==> config.mk <==
export PLATFORM = asap7
export DESIGN_NAME = multi_phase_light_controller_flat
export DESIGN_NICKNAME = d
export VERILOG_FILES = /design/src/rtl/multi_phase_light_controller_if.sv /design/src/rtl/multi_phase_light_controller.sv /design/src/flat_wrapper.sv
export SDC_FILE = /design/constraint.sdc
export NUM_CORES = 1
export LEC_CHECK = 0
export BUFFER_PORTS_ARGS = -buffer_cell BUFx2_ASAP7_75t_R
export CORE_ASPECT_RATIO = 1.25
export CORE_MARGIN = 3
export CORE_UTILIZATION = 45
export CORNER = BC
export CTS_CLUSTER_DIAMETER = 5
export CTS_CLUSTER_SIZE = 12
export DETAILED_ROUTE_END_ITERATION = 6
export MAX_ROUTING_LAYER = M5
export PLACE_DENSITY = 0.7
export SKIP_LAST_GASP = 1
export SLEW_MARGIN = 20
export SYNTH_ARGS = -nofsm -noshare
export SYNTH_HDL_FRONTEND = slang
export SYNTH_SLANG_ARGS = --single-unit
export TNS_END_PERCENT = 5
==> constraint.sdc <==
# times in ps, capacitances in fF
create_clock -name clock -period 257 [get_ports clock]
set_input_delay 38.55 -clock clock [delete_from_list [all_inputs] [get_ports clock]]
set_output_delay 38.55 -clock clock [all_outputs]
set_load 5 [all_outputs]
==> src/rtl/multi_phase_light_controller_if.sv <==
// Sensor, pedestrian, reprogramming and lamp signals of the multi-phase light controller.
// The master side drives requests and configuration; the slave side drives the lamps.
interface multi_phase_light_controller_if #(
    parameter int NUM_PHASES = 4,
    parameter int TIME_W     = 4
);
    localparam int PH_W = $clog2(NUM_PHASES);

    logic [NUM_PHASES-1:0] sensor;
    logic                  walk_request;
    logic                  reprogram;
    logic [1:0]            time_param_selector;
    logic [TIME_W-1:0]     time_value;
    logic [NUM_PHASES-1:0] red;
    logic [NUM_PHASES-1:0] yellow;
    logic [NUM_PHASES-1:0] green;
    logic                  walk;
    logic [PH_W-1:0]       active_phase;
    logic [1:0]            state;
    logic                  expired;

    modport master (
        output sensor, walk_request, reprogram, time_param_selector, time_value,
        input  red, yellow, green, walk, active_phase, state, expired
    );

    modport slave (
        input  sensor, walk_request, reprogram, time_param_selector, time_value,
        output red, yellow, green, walk, active_phase, state, expired
    );
endinterface

==> src/rtl/multi_phase_light_controller.sv <==
// Round-robin traffic-light sequencer: green then yellow per phase, one sensor-driven
// green extension, a latched pedestrian walk interval, and run-time interval registers.
module multi_phase_light_controller #(
    parameter int NUM_PHASES = 4,
    parameter int TIME_W     = 4,
    parameter int TICK_DIV   = 50000000,
    parameter int DEF_GREEN  = 6,
    parameter int DEF_YELLOW = 2,
    parameter int DEF_WALK   = 3,
    parameter int DEF_EXT    = 3
) (
    input logic                           clock,
    input logic                           reset,
    multi_phase_light_controller_if.slave bus
);
    // state    | meaning
    // S_GREEN  | active_phase green, all other phases red
    // S_YELLOW | active_phase yellow, all other phases red
    // S_WALK   | all phases red, walk lamp lit
    localparam int PH_W  = $clog2(NUM_PHASES);
    localparam int PRE_W = $clog2(TICK_DIV);
    localparam logic [PRE_W-1:0]  PRE_LAST  = PRE_W'(TICK_DIV - 1);
    localparam logic [TIME_W-1:0] ONE       = TIME_W'(1);
    localparam logic [TIME_W-1:0] TIMER_RST = (DEF_GREEN == 0) ? ONE : TIME_W'(DEF_GREEN);

    typedef enum logic [1:0] {
        S_GREEN  = 2'd0,
        S_YELLOW = 2'd1,
        S_WALK   = 2'd2
    } state_t;

    state_t                state_q, state_d;
    logic [PH_W-1:0]       phase_q, phase_d, phase_nxt;
    logic [PRE_W-1:0]      presc_q, presc_d;
    logic [TIME_W-1:0]     timer_q, timer_d;
    logic                  ext_q, ext_d;
    logic                  pend_q, pend_d;
    logic                  expired_q, expired_d;
    logic [TIME_W-1:0]     t_green_q, t_green_d, t_yellow_q, t_yellow_d;
    logic [TIME_W-1:0]     t_walk_q, t_walk_d, t_ext_q, t_ext_d;
    logic [NUM_PHASES-1:0] red_q, red_d, yellow_q, yellow_d, green_q, green_d;
    logic                  walk_q, walk_d;
    logic                  tick, expire;

    // A programmed interval of zero still lasts one second.
    function automatic logic [TIME_W-1:0] load_val(input logic [TIME_W-1:0] v);
        return (v == '0) ? ONE : v;
    endfunction

    assign phase_nxt = (phase_q == PH_W'(NUM_PHASES - 1)) ? '0 : phase_q + PH_W'(1);

    always_comb begin
        t_green_d  = t_green_q;
        t_yellow_d = t_yellow_q;
        t_walk_d   = t_walk_q;
        t_ext_d    = t_ext_q;
        if (bus.reprogram) begin
            case (bus.time_param_selector)
                2'd0:    t_green_d  = bus.time_value;
                2'd1:    t_yellow_d = bus.time_value;
                2'd2:    t_walk_d   = bus.time_value;
                default: t_ext_d    = bus.time_value;
            endcase
        end
    end

    always_comb begin
        state_d = state_q;
        phase_d = phase_q;
        ext_d   = ext_q;
        pend_d  = pend_q;
        tick    = (presc_q == PRE_LAST);
        expire  = tick && (timer_q == ONE);
        presc_d = tick ? '0 : presc_q + PRE_W'(1);
        timer_d = tick ? timer_q - ONE : timer_q;

        // Every reload below uses the interval registers as they stood before this edge.
        if (expire) begin
            presc_d = '0;
            case (state_q)
                S_GREEN: begin
                    if (bus.sensor[phase_q] && !ext_q) begin
                        ext_d   = 1'b1;
                        timer_d = load_val(t_ext_q);
                    end else begin
                        state_d = S_YELLOW;
                        timer_d = load_val(t_yellow_q);
                    end
                end
                S_YELLOW: begin
                    if (pend_q) begin
                        state_d = S_WALK;
                        pend_d  = 1'b0;
                        timer_d = load_val(t_walk_q);
                    end else begin
                        state_d = S_GREEN;
                        phase_d = phase_nxt;
                        ext_d   = 1'b0;
                        timer_d = load_val(t_green_q);
                    end
                end
                default: begin
                    state_d = S_GREEN;
                    phase_d = phase_nxt;
                    ext_d   = 1'b0;
                    timer_d = load_val(t_green_q);
                end
            endcase
        end

        if (bus.walk_request) pend_d = 1'b1;

        green_d  = '0;
        yellow_d = '0;
        if (state_d == S_GREEN)  green_d[phase_d]  = 1'b1;
        if (state_d == S_YELLOW) yellow_d[phase_d] = 1'b1;
        red_d     = ~(green_d | yellow_d);
        walk_d    = (state_d == S_WALK);
        // Registered look-ahead so expired is high during the final cycle of an interval.
        expired_d = (presc_d == PRE_LAST) && (timer_d == ONE);
    end

    always_ff @(posedge clock or posedge reset) begin
        if (reset) begin
            state_q    <= S_GREEN;
            phase_q    <= '0;
            presc_q    <= '0;
            timer_q    <= TIMER_RST;
            ext_q      <= 1'b0;
            pend_q     <= 1'b0;
            expired_q  <= 1'b0;
            t_green_q  <= TIME_W'(DEF_GREEN);
            t_yellow_q <= TIME_W'(DEF_YELLOW);
            t_walk_q   <= TIME_W'(DEF_WALK);
            t_ext_q    <= TIME_W'(DEF_EXT);
            green_q    <= NUM_PHASES'(1);
            yellow_q   <= '0;
            red_q      <= ~NUM_PHASES'(1);
            walk_q     <= 1'b0;
        end else begin
            state_q    <= state_d;
            phase_q    <= phase_d;
            presc_q    <= presc_d;
            timer_q    <= timer_d;
            ext_q      <= ext_d;
            pend_q     <= pend_d;
            expired_q  <= expired_d;
            t_green_q  <= t_green_d;
            t_yellow_q <= t_yellow_d;
            t_walk_q   <= t_walk_d;
            t_ext_q    <= t_ext_d;
            green_q    <= green_d;
            yellow_q   <= yellow_d;
            red_q      <= red_d;
            walk_q     <= walk_d;
        end
    end

    assign bus.red          = red_q;
    assign bus.yellow       = yellow_q;
    assign bus.green        = green_q;
    assign bus.walk         = walk_q;
    assign bus.active_phase = phase_q;
    assign bus.state        = state_q;
    assign bus.expired      = expired_q;
endmodule
==> src/flat_wrapper.sv <==
// flat-port wrapper written by rule: the top's interface ports become plain ports
module multi_phase_light_controller_flat 
#(
    parameter int NUM_PHASES = 4,
    parameter int TIME_W     = 4,
    parameter int TICK_DIV   = 50000000,
    parameter int DEF_GREEN  = 6,
    parameter int DEF_YELLOW = 2,
    parameter int DEF_WALK   = 3,
    parameter int DEF_EXT    = 3
)
  (clock, reset, bus_sensor, bus_walk_request, bus_reprogram, bus_time_param_selector, bus_time_value, bus_red, bus_yellow, bus_green, bus_walk, bus_active_phase, bus_state, bus_expired);
  multi_phase_light_controller_if #(.NUM_PHASES(NUM_PHASES), .TIME_W(TIME_W)) bus_i ();
  input logic clock;
  input logic reset;
  input wire logic [$bits(bus_i.sensor)-1:0] bus_sensor;
  input wire logic [$bits(bus_i.walk_request)-1:0] bus_walk_request;
  input wire logic [$bits(bus_i.reprogram)-1:0] bus_reprogram;
  input wire logic [$bits(bus_i.time_param_selector)-1:0] bus_time_param_selector;
  input wire logic [$bits(bus_i.time_value)-1:0] bus_time_value;
  output wire logic [$bits(bus_i.red)-1:0] bus_red;
  output wire logic [$bits(bus_i.yellow)-1:0] bus_yellow;
  output wire logic [$bits(bus_i.green)-1:0] bus_green;
  output wire logic [$bits(bus_i.walk)-1:0] bus_walk;
  output wire logic [$bits(bus_i.active_phase)-1:0] bus_active_phase;
  output wire logic [$bits(bus_i.state)-1:0] bus_state;
  output wire logic [$bits(bus_i.expired)-1:0] bus_expired;
  assign bus_i.sensor = bus_sensor;
  assign bus_i.walk_request = bus_walk_request;
  assign bus_i.reprogram = bus_reprogram;
  assign bus_i.time_param_selector = bus_time_param_selector;
  assign bus_i.time_value = bus_time_value;
  assign bus_red = bus_i.red;
  assign bus_yellow = bus_i.yellow;
  assign bus_green = bus_i.green;
  assign bus_walk = bus_i.walk;
  assign bus_active_phase = bus_i.active_phase;
  assign bus_state = bus_i.state;
  assign bus_expired = bus_i.expired;
  multi_phase_light_controller #(.NUM_PHASES(NUM_PHASES), .TIME_W(TIME_W), .TICK_DIV(TICK_DIV), .DEF_GREEN(DEF_GREEN), .DEF_YELLOW(DEF_YELLOW), .DEF_WALK(DEF_WALK), .DEF_EXT(DEF_EXT)) u_core (.clock(clock), .reset(reset), .bus(bus_i));
endmodule
# [Yosys cells after proc, flatten, opt, wreduce, memory -nomap -nowiden]
# Cells that the tools add are included.
[totals] output_inout_bits=18 word_cells=88 ff_bits=66
[op_classes] eq_ne=12 bitwise=3 add_sub_neg=3 reduce_logical=21 mux=31 order_cmp=3
[op_table] cell="$eq A26 B26 Y1 const B" count=2
[op_table] cell="$mux W26" count=2
[op_table] cell="$mux W4" count=10
[op_table] cell="$add A26 B1 Y26 const B" count=1
[op_table] cell="$logic_not A4 Y1" count=4
[op_table] cell="$mux W2" count=6
[op_table] cell="$reduce_and A2 Y1" count=5
[op_table] cell="$eq A4 B1 Y1 const B" count=2
[op_table] cell="$pmux W2 S2" count=2
[op_table] cell="$pmux W4 S2" count=1
[op_table] cell="$mux W1" count=7
[op_table] cell="$eq A2 B1 Y1 const B" count=3
[op_table] cell="$eq A2 B2 Y1 const B" count=3
[op_table] cell="$logic_not A2 Y1" count=3
[op_table] cell="$lt A2 B3 Y1 const B" count=2
[op_table] cell="$logic_and A1 B1 Y1" count=4
[op_table] cell="$not A4 Y4" count=1
[op_table] cell="$or A4 B4 Y4" count=1
[op_table] cell="$reduce_bool A2 Y1" count=2
[op_table] cell="$sub A4 B1 Y4 const B" count=1
[op_table] cell="$reduce_and A3 Y1" count=1
[op_table] cell="$reduce_or A3 Y1" count=1
[op_table] cell="$add A2 B1 Y2 const B" count=1
[op_table] cell="$bmux W1 S2" count=1
[op_table] cell="other kinds (7)" count=7

# [Logic depth before layout (Yosys ltp)]
# Gate-level depths: netlist of run 1.
[depth] ltp_word=12 ltp_mapped=9 mapped_depth_nobuf=7

# [Worst setup path after synthesis of run 1]
# OpenSTA, ideal clock, no wires.
[synth_timing] path_type="reg2reg" startpoint="register u_core.presc_q[1]" endpoint="register u_core.expired_q (netlist: u_core.bus.expired)" t_arrival_ps=260.3 stages_incl_launch_ff=10 required_time_ps=242.1 path_slack_ps=-18.3 n_path_buf=2 synth_period_minus_slack_ps=275.3 path_cell_list="DFFASRHQNx1 -> OR5x1 -> BUFx6f -> OR4x1 -> BUFx6f -> OR3x1 -> XNOR2x1 -> AND5x1 -> OA211x2 -> AND5x2"
[synth_via] elab_chain_len=5 word_cells_on_any_way=10 classes_between="add/sub: 1; eq/ne: 3; mux: 4; reduce/logical: 2"
[synth_lines] item="from (decl)" line_no="multi_phase_light_controller.sv:34" rtl="logic [PRE_W-1:0] presc_q, presc_d;"
[synth_lines] item="from (signal assigned)" line_no="multi_phase_light_controller.sv:143" rtl="presc_q <= presc_d;"
[synth_lines] item="$add A26 B1 Y26 / $eq A26 B26 Y1 (equally long branches)" line_no="multi_phase_light_controller.sv:74, multi_phase_light_controller.sv:72"
[synth_lines] item="$mux W26, or another cell as far along" line_no="multi_phase_light_controller.sv:74" rtl="presc_d = tick ? '0 : presc_q + PRE_W'(1);"
[synth_lines] item="$mux W26 / $mux W4 (equally long branches)" line_no="multi_phase_light_controller.sv:78" rtl="if (expire) begin"
[synth_lines] item="$eq A26 B26 Y1 / $eq A4 B1 Y1 (equally long branches)" line_no="multi_phase_light_controller.sv:120" rtl="expired_d = (presc_d == PRE_LAST) && (timer_d == ONE);"
[synth_lines] item="$logic_and A1 B1 Y1 *" line_no="multi_phase_light_controller.sv:120"
[synth_lines] item="via u_core.expired_d" line_no="multi_phase_light_controller.sv:38" rtl="logic expired_q, expired_d;"
[synth_lines] item="to (signal assigned)" line_no="multi_phase_light_controller.sv:147" rtl="expired_q <= expired_d;"
[synth_lines] item="to (decl)" line_no="multi_phase_light_controller.sv:38"
# The timed path passes the listed nets; every way through them passes the cells marked *.
# A chain may end at the register's enable or synchronous reset.

# [Final worst setup path of run 1]
[layout_timing] startpoint="register u_core.presc_q[3]" endpoint="register u_core.expired_q (netlist: u_core.bus.expired)"
# Same word-level chain as after synthesis.

==> results of run 1 <==
[stage by stage]
stage / cell area (um2) / setup WS, ps
global placement: 61.7 / 0.113
floorplan: 55.1 / -16.2
global route: 64.5 / -4.63
detailed placement: 61.7 / -3.43
finish: 64.5 / -0.439
CTS: 64.2 / 0.251
[critical path, delay by kind of cell (launching register included)]
kind,cells,cell delay (ps)
compound gates,2,33
buf+inv,2,32
flops,1,44
simple gates,4,133
[kinds of logic (layout without fill, tap and decap cells)]
kind of cell,after synthesis,after routing,synth area share
AOI/OAI and AO/OA,61,61,0.140
xor gates and xnor gates,16,16,0.0497
buffers and inverters,61,137,0.0620
DFF,66,66,0.480
other,1,66,0.000838
and+or+nand+nor,146,146,0.268
[per-layer routing]
metal	up-vias	routed length, um	part of all wire	track usage
M1	1388	-	-	-
M2	1968	359	0.36	0.0868
M3	146	518	0.53	0.0880
M4	30	72	0.073	0.0111
M5	0	34	0.035	0.0177
M6	0	0	0	-
M7	-	0	0	-
[cell usage after synthesis (2+ instances only)]
cell type    instances
NOR2x1              10
OR3x2                3
XNOR2x2              4
AO21x1              12
NAND2x1             27
BUFx2               12
AND5x2               2
OR3x4                2
OR3x1               15
AOI211x1             3
AND3x1              26
XOR2x2              10
OR5x1                2
AOI21x1              3
AO211x2              2
BUFx6f               2
AND2x2              21
OR4x2                2
OA22x2               3
OR4x1                8
AO22x1               2
INVx1               46
OAI21x1              5
OA31x2               2
XNOR2x1              2
AND4x1              13
OA21x2              22
OR2x2               10
OA211x2              6
AND5x1               2
DFFASRHQNx1         66
[worst max-delay path by stage]
stage | startpoint | to | slack (ps) | cells after the start
2_1_floorplan | u_core.presc_q[0] | u_core.bus.expired | -16 | 9
3_3_place_gp | u_core.presc_q[15] | u_core.bus.expired | 0.1 | 7
3_5_place_dp | u_core.presc_q[15] | u_core.bus.expired | -3 | 7
4_1_cts | u_core.presc_q[1] | u_core.bus.green[2] | 0.3 | 9
5_1_grt | u_core.presc_q[4] | u_core.bus.expired | -5 | 8
6_report | u_core.presc_q[3] | u_core.bus.expired | -0.4 | 8
[timing repair]
item                       CTS  global route
setup buffers                6             3
hold endpoints to repair     0             1
resized for setup            0             2
pin swaps                   11             4
hold buffers                 0             1
setup endpoints to repair    1             9
[layout by cell type, fill, tap and decap left out, drive strengths merged]
master | synthesis | routed
INV | 47 | 51
OA22 | 3 | 3
AND5 | 4 | 4
OA211 | 6 | 6
AO211 | 2 | 2
NOR3 | 1 | 1
AND4 | 13 | 13
AND3 | 26 | 26
AOI211 | 3 | 3
OR5 | 2 | 2
OA21 | 22 | 22
DFFASRHQN | 66 | 66
OA31 | 2 | 2
AO31 | 1 | 1
TIEHI | 1 | 66
OR2 | 10 | 10
NOR2 | 11 | 11
OAI21 | 5 | 5
AOI21 | 3 | 3
AND2 | 22 | 22
AO22 | 2 | 2
XNOR2 | 6 | 6
AO21 | 12 | 12
XOR2 | 10 | 10
BUF | 14 | 86
NAND2 | 27 | 27
OR4 | 10 | 10
OR3 | 20 | 20
[power by group through the flow]
| stage | logic, mW | registers, mW | clock network, mW |
|---|---|---|---|
| global placement | 0.0708 | 0.305 | 0 |
| floorplan | 0.0606 | 0.303 | 0 |
| detailed placement | 0.0718 | 0.305 | 0 |
| CTS | 0.0720 | 0.298 | 0.308 |
| finish | 0.0728 | 0.298 | 0.305 |
| global route | 0.0766 | 0.299 | 0.320 |
[layout make-up]
type | instances | area [um2] | area share
Clock buffer | 12 | 1.50 | 0.0233
Clock inverter | 4 | 0.379 | 0.00587
Inverter | 47 | 2.08 | 0.0323
Multi-Input combinational cell | 223 | 23.9 | 0.371
Sequential cell | 66 | 25.0 | 0.388
Tap cell | 86 | 2.51 | 0.0389
Tie cell | 66 | 2.89 | 0.0447
Timing Repair Buffer | 74 | 6.24 | 0.0967
==> metrics.md, run 1 <==
| Metric | Value |
|---|---|
| Via Count | `3532` |
| Mapped Cells | `351` |
| Worst setup SP type | `flip-flop` |
| HPWL after DPL | `769 um` |
| Final hold violation count | `0` |
| Chip Width | `15.6 um` |
| Vias in the first global route | `3362` |
| Fin crit share | `1.00` |
| Slew HR | `0.656` |
| Asr flop ratio synth | `1.00` |
| ANT cells | `0` |
| Pwr Total | `676 uW` |
| Failing checks | `negative setup slack` |
| Post-synth top area share | `0.480` |
| Clock power frac | `0.452` |
| Worst r2r path cells | `8` |
| Total core area | `111 um2` |
| CP Cell Sequence | `OR5x1 -> OR4x1 -> BUFx3 -> BUFx6f -> OR3x1 -> AO21x1 -> AOI211x1 -> AND5x2` |
| R2r setup slk | `-0.4 ps` |
| Placed Instances | `552` |
| Largest cells by area after synthesis | `DFFASRHQNx1 48%, NAND2x1 4.5%, AND3x1 4.4%, OA21x2 4.3%, INVx1 3.9%` |
| Routed Antenna Nets | `0` |
| Psw | `203 uW` |
| Sequential share of power | `0.441` |
| Finish-stage setup viols | `1` |
| Crit Path Max Fanout | `5` |
| Comb pwr share | `0.108` |
| Port bufs | `31` |
| Max FFs per register | `26` |
| H-tree levels | `3` |
| Largest net degree at the start of global routing | `28` |
| Pre-antenna DRT Iters | `4` |
| Hold_ws | `7.13 ps` |
| Critical Path Max Stage Delay | `45 ps` |
| Kind of end point of the critical path | `flip-flop` |
| Fmax | `3880 MHz` |
| Crit path time final | `257 ps` |
| DRC viols | `0` |
| Top reg by flops | `u_core.presc_q` |
| Routability congestion estimate | `0.637` |
| Sequential-to-total area share from yosys stat | `0.480` |
| Hold-critical path endpoint | `u_core.t_yellow_q[1]` |
| Finished Layout Cells | `578` |
| Die outline height | `18.0 um` |
| Syn avg cell area | `0.149 um2` |
| Outcome | `finished, violations left` |
| Die area | `282 um2` |
| Filler cell count in the final layout | `569` |
| Area leader, netlist | `DFFASRHQNx1` |
| Final Net Count | `501` |
| RR Endpoint | `u_core.bus.expired` |
| Max Cap Violations | `0` |
| CTS max path bufs | `2` |
| HP Start | `bus_time_value[1]` |
| First-pass GRT wire length | `1.57 mm` |
| Hold Path Stages | `2` |
| Worst VDD drop | `0.00506 V` |
| Slowest CP cell | `OR5x1` |
| Clock sink count | `66` |
| Total wire length | `985 um` |
| Worst Setup Path Type | `reg -> reg` |
| I/O pin total | `32` |
| Synthesized area | `52.2 um2` |
| Layout cell share with drive strength beyond 1 | `0.374` |
| Unrepaired setup endpoints after global routing | `true` |
| Layout area overhead | `23.7%` |
| TNS Setup | `-0.439 ps` |
| Max-slew violations | `0` |
| Ys flop type | `DFFASRHQNx1` |
| P per Cell Area | `10500 nW/um2` |
| HP Class | `in -> reg` |
| Final setup margin | `-0.439 ps` |
| Remaining Overflow, GRT | `0` |
| Seq cells post-synth | `66` |
| Int Power | `473 uW` |
| Tot GR Track Use | `0.0547` |
| Clock transition at path regs | `18 ps` |
| Slew @ Worst Pin | `110 ps` |
| Yosys warns | `1` |
| Sw Share | `0.300` |
| P_leak | `37.0 nW` |
| Site Rows | `43` |
| Yosys cell types | `37` |
| TritonCTS buffer count | `9` |
| Via/cell ratio | `6.11` |
| Util after Layout | `0.582` |
| Initial core utilization | `0.470` |
| CTS root buffer | `BUFx4` |
| Insertion delay to the later sink of the worst-skew pair | `47 ps` |
| Worst EP arrival | `291 ps` |
| Post-DR wirelength/cell | `1.70 um` |
| Iteration-0 DRC Markers | `67` |
| CTS tree | `done` |
| Required @ worst endpoint | `291 ps` |
| Final Skew | `3.24 ps` |
| RR Startpoint | `u_core.presc_q[3]` |
Power figures use the tool's default switching activity.
==> run 2, diff against run 1 <==
--- a/config.mk
+++ b/config.mk
@@ -15,6 +15,7 @@
 export DETAILED_ROUTE_END_ITERATION = 6
 export MAX_ROUTING_LAYER = M5
 export PLACE_DENSITY = 0.7
+export SETUP_SLACK_MARGIN = 30.0
 export SKIP_LAST_GASP = 1
 export SLEW_MARGIN = 20
 export SYNTH_ARGS = -nofsm -noshare
==> run 2 against run 1 <==
- the flow now finishes without violations
- register-to-register slack about the same
- sequential power about the same
- combinational power about the same
- global-route usage about the same
- first-iteration DRC count up 9.0%
- count of clock-buffer cells in the layout unchanged
- clock power about the same
- sequential share of layout area up 0.11 points
- critical endpoint unchanged
- clock skew down 0.25 ps
- worst setup slack better by 1.2 ps
==> metrics.md, run 2 (synthesis results as in run 1) <==
| Metric | Value |
|---|---|
| Worst EP arrival | `290 ps (-2 ps)` |
| Top reg by flops | `u_core.presc_q` |
| CTS tree | `done` |
| ANT cells | `0 (unchanged)` |
| TritonCTS buffer count | `9 (unchanged)` |
| Worst setup SP type | `flip-flop` |
| Worst Setup Path Type | `reg -> reg` |
| Routability congestion estimate | `0.637 (unchanged)` |
| P_leak | `36.6 nW (-0.85%)` |
| Chip Width | `15.6 um (unchanged)` |
| Sw Share | `0.300 (-0.000334)` |
| Largest net degree at the start of global routing | `28 (unchanged)` |
| Pre-antenna DRT Iters | `4 (unchanged)` |
| Initial core utilization | `0.470 (unchanged)` |
| Routed Antenna Nets | `0 (unchanged)` |
| Final Skew | `2.99 ps (-0.246 ps)` |
| Fmax | `3900 MHz (+0.47%)` |
| Tot GR Track Use | `0.0548 (+0.000125)` |
| Kind of end point of the critical path | `flip-flop` |
| Via/cell ratio | `6.13 (+0.35%)` |
| Outcome | `complete, no violations` |
| Psw | `202 uW (-0.15%)` |
| I/O pin total | `32 (unchanged)` |
| Int Power | `473 uW (about the same)` |
| Top layer in use | `M5` |
| Die outline height | `18.0 um (unchanged)` |
| Final Net Count | `499 (-0.40%)` |
| Placed Instances | `552 (unchanged)` |
| Max FFs per register | `26 (unchanged)` |
| Final setup margin | `0.764 ps (+1.20 ps)` |
| Max Cap Violations | `0 (unchanged)` |
| P per Cell Area | `10500 nW/um2 (+0.23%)` |
| Sequential share of power | `0.441 (about the same)` |
| Pre-CTS WS | `-3.43 ps (unchanged)` |
| Crit path time final | `256 ps (-1.20 ps)` |
| Site Rows | `43 (unchanged)` |
| Util after Layout | `0.580 (-0.00158)` |
| Port bufs | `31 (unchanged)` |
| HP Class | `in -> reg` |
| TNS Setup | `0 ps (+0.439 ps)` |
| Slew HR | `0.665 (+0.00915)` |
| Unrepaired setup endpoints after global routing | `true` |
| Total wire length | `979 um (-0.61%)` |
| Post-DR wirelength/cell | `1.70 um (-0.26%)` |
| Worst VDD drop | `0.00506 V (about the same)` |
| Via Count | `3532 (unchanged)` |
| Insertion delay to the later sink of the worst-skew pair | `47 ps (about the same)` |
| Required @ worst endpoint | `290 ps (about the same)` |
| Finished Layout Cells | `576 (-0.35%)` |
| Commonest non-fill, non-tap cells in the layout | `66 x DFFASRHQNx1, 66 x TIEHIx1, 45 x INVx1` |
| Crit Path Max Fanout | `5 (unchanged)` |
| CTS max path bufs | `2 (unchanged)` |
| WL M4 | `78 um (+8.3%)` |
| Layout area overhead | `23.4%` |
| Remaining Overflow, GRT | `0 (unchanged)` |
| Clock transition at path regs | `18 ps (about the same)` |
| Fin crit share | `0.997 (-0.00468)` |
| CTS root buffer | `BUFx4` |
| Final instance area | `64.4 um2 (-0.27%)` |
| Layout cell share with drive strength beyond 1 | `0.371 (-0.00256)` |
| Final hold violation count | `0 (unchanged)` |
| Vias in the first global route | `3361 (-0.030%)` |
| Max-slew violations | `0 (unchanged)` |
| Iteration-0 DRC Markers | `73 (+9.0%)` |
| M3 wire len | `512 um (-1.2%)` |
| Hold_ws | `7.24 ps (+0.109 ps)` |
| Wire length on M2 | `352 um (-1.9%)` |
| DRC viols | `0 (unchanged)` |
| Clock power frac | `0.451 (about the same)` |
| Pwr Total | `675 uW (about the same)` |
| First-pass GRT wire length | `1.57 mm (+0.19%)` |
| HPWL after DPL | `769 um (unchanged)` |
| Placed inst area | `61.7 um2 (unchanged)` |
| Slew @ Worst Pin | `107 ps (-2.93 ps)` |
| Total core area | `111 um2 (unchanged)` |
| Comb pwr share | `0.108 (about the same)` |
| H-tree levels | `3 (unchanged)` |
| Clock sink count | `66 (unchanged)` |
| Die area | `282 um2 (unchanged)` |
| Finish-stage setup viols | `0 (-1)` |
run 2: cell count changes in the layout (fill, tap and decap cells not counted):
cell	before	now
BUFx3	38	36
run 2: path summary, 6_finish.rpt:
kind | from | cells past startpoint | slack [ps] | end
worst min-delay path | bus_time_value[1] | 2 | 7 | u_core.t_yellow_q[1]
min in group asynchronous | reset | 2 | 11 | u_core.timer_q[0]
max in group asynchronous | reset | 3 | 179 | u_core.bus.red[1]
worst max-delay path | u_core.presc_q[3] | 7 | 0.8 | u_core.bus.expired
worst min register to register | u_core.presc_q[0] | 1 | 47 | u_core.presc_q[0]
worst max register to register | u_core.presc_q[3] | 7 | 0.8 | u_core.bus.expired
run 2: layout make-up:
cell class | count | area [um2]
Clock buffer | 12 | 1.50
Clock inverter | 4 | 0.379
Fill cell | 569 | 46.6
Inverter | 47 | 2.08
Multi-Input combinational cell | 223 | 23.9
Sequential cell | 66 | 25.0
Tap cell | 86 | 2.51
Tie cell | 66 | 2.89
Timing Repair Buffer | 72 | 6.07
run 2: timing repair:
action                                  4_1_cts  5_1_grt
pin swaps                                    11        4
endpoints found under the setup margin       18       21
hold buffers                                  0        1
hold endpoints to repair                      0        1
setup buffers                                 7        0
resized for setup                             2        0
run 2: routing by layer:
| layer | vias to the layer above | track usage |
|---|---|---|
| M7 | - | - |
| M3 | 160 | 0.0883 |
| M2 | 1957 | 0.0869 |
| M6 | 0 | - |
| M4 | 31 | 0.0111 |
| M5 | 0 | 0.0177 |
| M1 | 1384 | - |
run 2: power by group through the flow:
stage / clock (mW) / sequential (mW) / combinational (mW)
finish: 0.305 / 0.298 / 0.0728
detailed placement: 0 / 0.305 / 0.0718
global route: 0.320 / 0.299 / 0.0766
global placement: 0 / 0.305 / 0.0708
floorplan: 0 / 0.303 / 0.0606
CTS: 0.308 / 0.298 / 0.0720
run 2: critical path, cell delays in order, from the launching register on:
cell and delay, ps:
DFFASRHQNx1 44, OR5x1 45, OR4x2 36, OR4x1 33, XOR2x2 27, AND2x4 14, AND2x4 13, AND5x2 28
==> run 3, diff against run 2 <==
--- a/config.mk
+++ b/config.mk
@@ -14,7 +14,7 @@
 export CTS_CLUSTER_SIZE = 12
 export DETAILED_ROUTE_END_ITERATION = 6
 export MAX_ROUTING_LAYER = M5
-export PLACE_DENSITY = 0.7
+export PLACE_DENSITY = 0.67
 export SETUP_SLACK_MARGIN = 30.0
 export SKIP_LAST_GASP = 1
 export SLEW_MARGIN = 20
==> run 3 against run 2 <==
- total power up 4.2%
- combinational power is 1% lower
- fmax decreased by 0.20%
- cell count grew 1.0%
- global-route usage up 0.28 points
- wire length is 4.0% higher
- clock skew grew 0.19 ps
- worst setup slack got worse by 0.51 ps
- via count unchanged
- critical endpoint unchanged
- largest power group unchanged
==> metrics.md, run 3 (synthesis results as in run 1) <==
| Metric | Value |
|---|---|
| Routed Antenna Nets | `0 (unchanged)` |
| Placed Instances | `557 (+0.91%)` |
| Final setup margin | `0.255 ps (-0.510 ps)` |
| Iteration-0 DRC Markers | `57 (-22%)` |
| TritonCTS buffer count | `9 (unchanged)` |
| Fmax | `3890 MHz (-0.20%)` |
| Clock sink count | `66 (unchanged)` |
| Top reg by flops | `u_core.presc_q` |
| Final instance area | `65.2 um2 (+1.3%)` |
| Die area | `282 um2 (unchanged)` |
| Worst VDD drop | `0.00449 V (-11%)` |
| Total wire length | `1.02 mm (+4.0%)` |
| Crit Path Max Fanout | `5 (unchanged)` |
| Pwr Total | `704 uW (+4.2%)` |
| TNS Setup | `0 ps (unchanged)` |
| Port bufs | `31 (unchanged)` |
| H-tree levels | `3 (unchanged)` |
| Vias in the first global route | `3429 (+2.0%)` |
| Final Net Count | `506 (+1.4%)` |
| Insertion delay to the later sink of the worst-skew pair | `47 ps (about the same)` |
| Slew @ Worst Pin | `172 ps (+65.3 ps)` |
| Initial core utilization | `0.470 (unchanged)` |
| Layout area overhead | `25.0%` |
| Slew HR | `0.461 (-0.204)` |
| P per Cell Area | `10800 nW/um2 (+2.8%)` |
| Remaining Overflow, GRT | `0 (unchanged)` |
| Site Rows | `43 (unchanged)` |
| Commonest non-fill, non-tap cells in the layout | `66 x DFFASRHQNx1, 66 x TIEHIx1, 45 x INVx1, 45 x BUFx3, 32 x BUFx2` |
| Max Cap Violations | `0 (unchanged)` |
| Kind of end point of the critical path | `flip-flop` |
| Required @ worst endpoint | `289 ps (about the same)` |
| Final hold violation count | `0 (unchanged)` |
| Layout cell share with drive strength beyond 1 | `0.381 (+0.00962)` |
| Via Count | `3532 (unchanged)` |
| DRC viols | `0 (unchanged)` |
| Pre-antenna DRT Iters | `4 (unchanged)` |
| Pre-CTS WS | `2.62 ps (+6.05 ps)` |
| Worst Setup Path Type | `reg -> reg` |
| First-pass GRT wire length | `1.63 mm (+3.7%)` |
| Largest net degree at the start of global routing | `39 (+39%)` |
| Die outline height | `18.0 um (unchanged)` |
| Total core area | `111 um2 (unchanged)` |
| Max-slew violations | `0 (unchanged)` |
| Max FFs per register | `26 (unchanged)` |
| Tot GR Track Use | `0.0576 (+0.00278)` |
| CTS max path bufs | `2 (unchanged)` |
| Routability congestion estimate | `0.608 (-4.6%)` |
| Util after Layout | `0.588 (+0.00762)` |
| Post-DR wirelength/cell | `1.75 um (+2.9%)` |
| Via/cell ratio | `6.07 (-1.0%)` |
| HP Class | `in -> reg` |
| Worst EP arrival | `289 ps (about the same)` |
| CTS tree | `done` |
| Chip Width | `15.6 um (unchanged)` |
| Hold_ws | `3.31 ps (-3.93 ps)` |
| I/O pin total | `32 (unchanged)` |
| Worst setup SP type | `flip-flop` |
| P_leak | `37.8 nW (+3.2%)` |
| Fin crit share | `0.999 (+0.00198)` |
| Placed inst area | `62.1 um2 (+0.61%)` |
| Clock transition at path regs | `15 ps (-3 ps)` |
| ANT cells | `0 (unchanged)` |
| Finished Layout Cells | `582 (+1.0%)` |
| Final Skew | `3.18 ps (+0.191 ps)` |
| Outcome | `complete, no violations` |
| HPWL after DPL | `798 um (+3.7%)` |
| CTS root buffer | `BUFx4` |
| R2r setup slk | `0.3 ps (about the same)` |
| Unrepaired setup endpoints after global routing | `true` |
| Finish-stage setup viols | `0 (unchanged)` |
| Crit path time final | `257 ps (+0.510 ps)` |
run 3: worst paths after layout:
| check | start | endpoint | cells after the start |
|---|---|---|---|
| max in group asynchronous | reset | u_core.presc_q[24] | 3 |
| max reg2reg | u_core.presc_q[1] | u_core.bus.expired | 10 |
| min reg2reg | u_core.presc_q[0] | u_core.presc_q[0] | 1 |
| min in group asynchronous | reset | u_core.bus.yellow[2] | 2 |
| max | u_core.presc_q[1] | u_core.bus.expired | 10 |
| min | bus_walk_request | u_core.pend_q | 2 |
run 3: cell type report:
| class | count | area [um2] |
|---|---|---|
| flip-flops and latches | 66 | 25.0 |
| clock buffers | 15 | 2.04 |
| multi-input cells | 223 | 24.0 |
| tie cells | 66 | 2.89 |
| inverters | 47 | 2.08 |
| well taps | 86 | 2.51 |
| fillers | 602 | 45.8 |
| repair buffers | 79 | 6.63 |
run 3: worst max-delay path, cell delays in order (launching register included):
cell and delay (ps):
DFFASRHQNx1 44, OR5x1 24, BUFx3 16, BUFx6f 13
BUFx6f 13, OR4x2 15, AND3x1 18, AND4x1 24
AND5x1 30, OA211x2 22, AND5x2 23
run 3: where the power goes:
group	internal [mW]	total [mW]	leakage [nW]	switching [mW]
registers	0.283	0.299	7.30	0.0159
clock network	0.201	0.333	1.72	0.132
logic	0.0352	0.0720	28.8	0.0368
total	0.519	0.704	37.8	0.185
run 3: routing by layer:
| metal | up-vias | wire, um | global-route usage |
|---|---|---|---|
| M7 | - | 0 | - |
| M1 | 1400 | - | - |
| M5 | 0 | 34 | 0.0145 |
| M4 | 39 | 90 | 0.0209 |
| M6 | 0 | 0 | - |
| M3 | 131 | 552 | 0.0980 |
| M2 | 1962 | 341 | 0.0806 |
run 3: timing repair:
item,CTS,global route
hold buffers,0,0
endpoints found under the setup margin,18,23
resized for setup,1,1
pin swaps,14,3
setup buffers,8,2
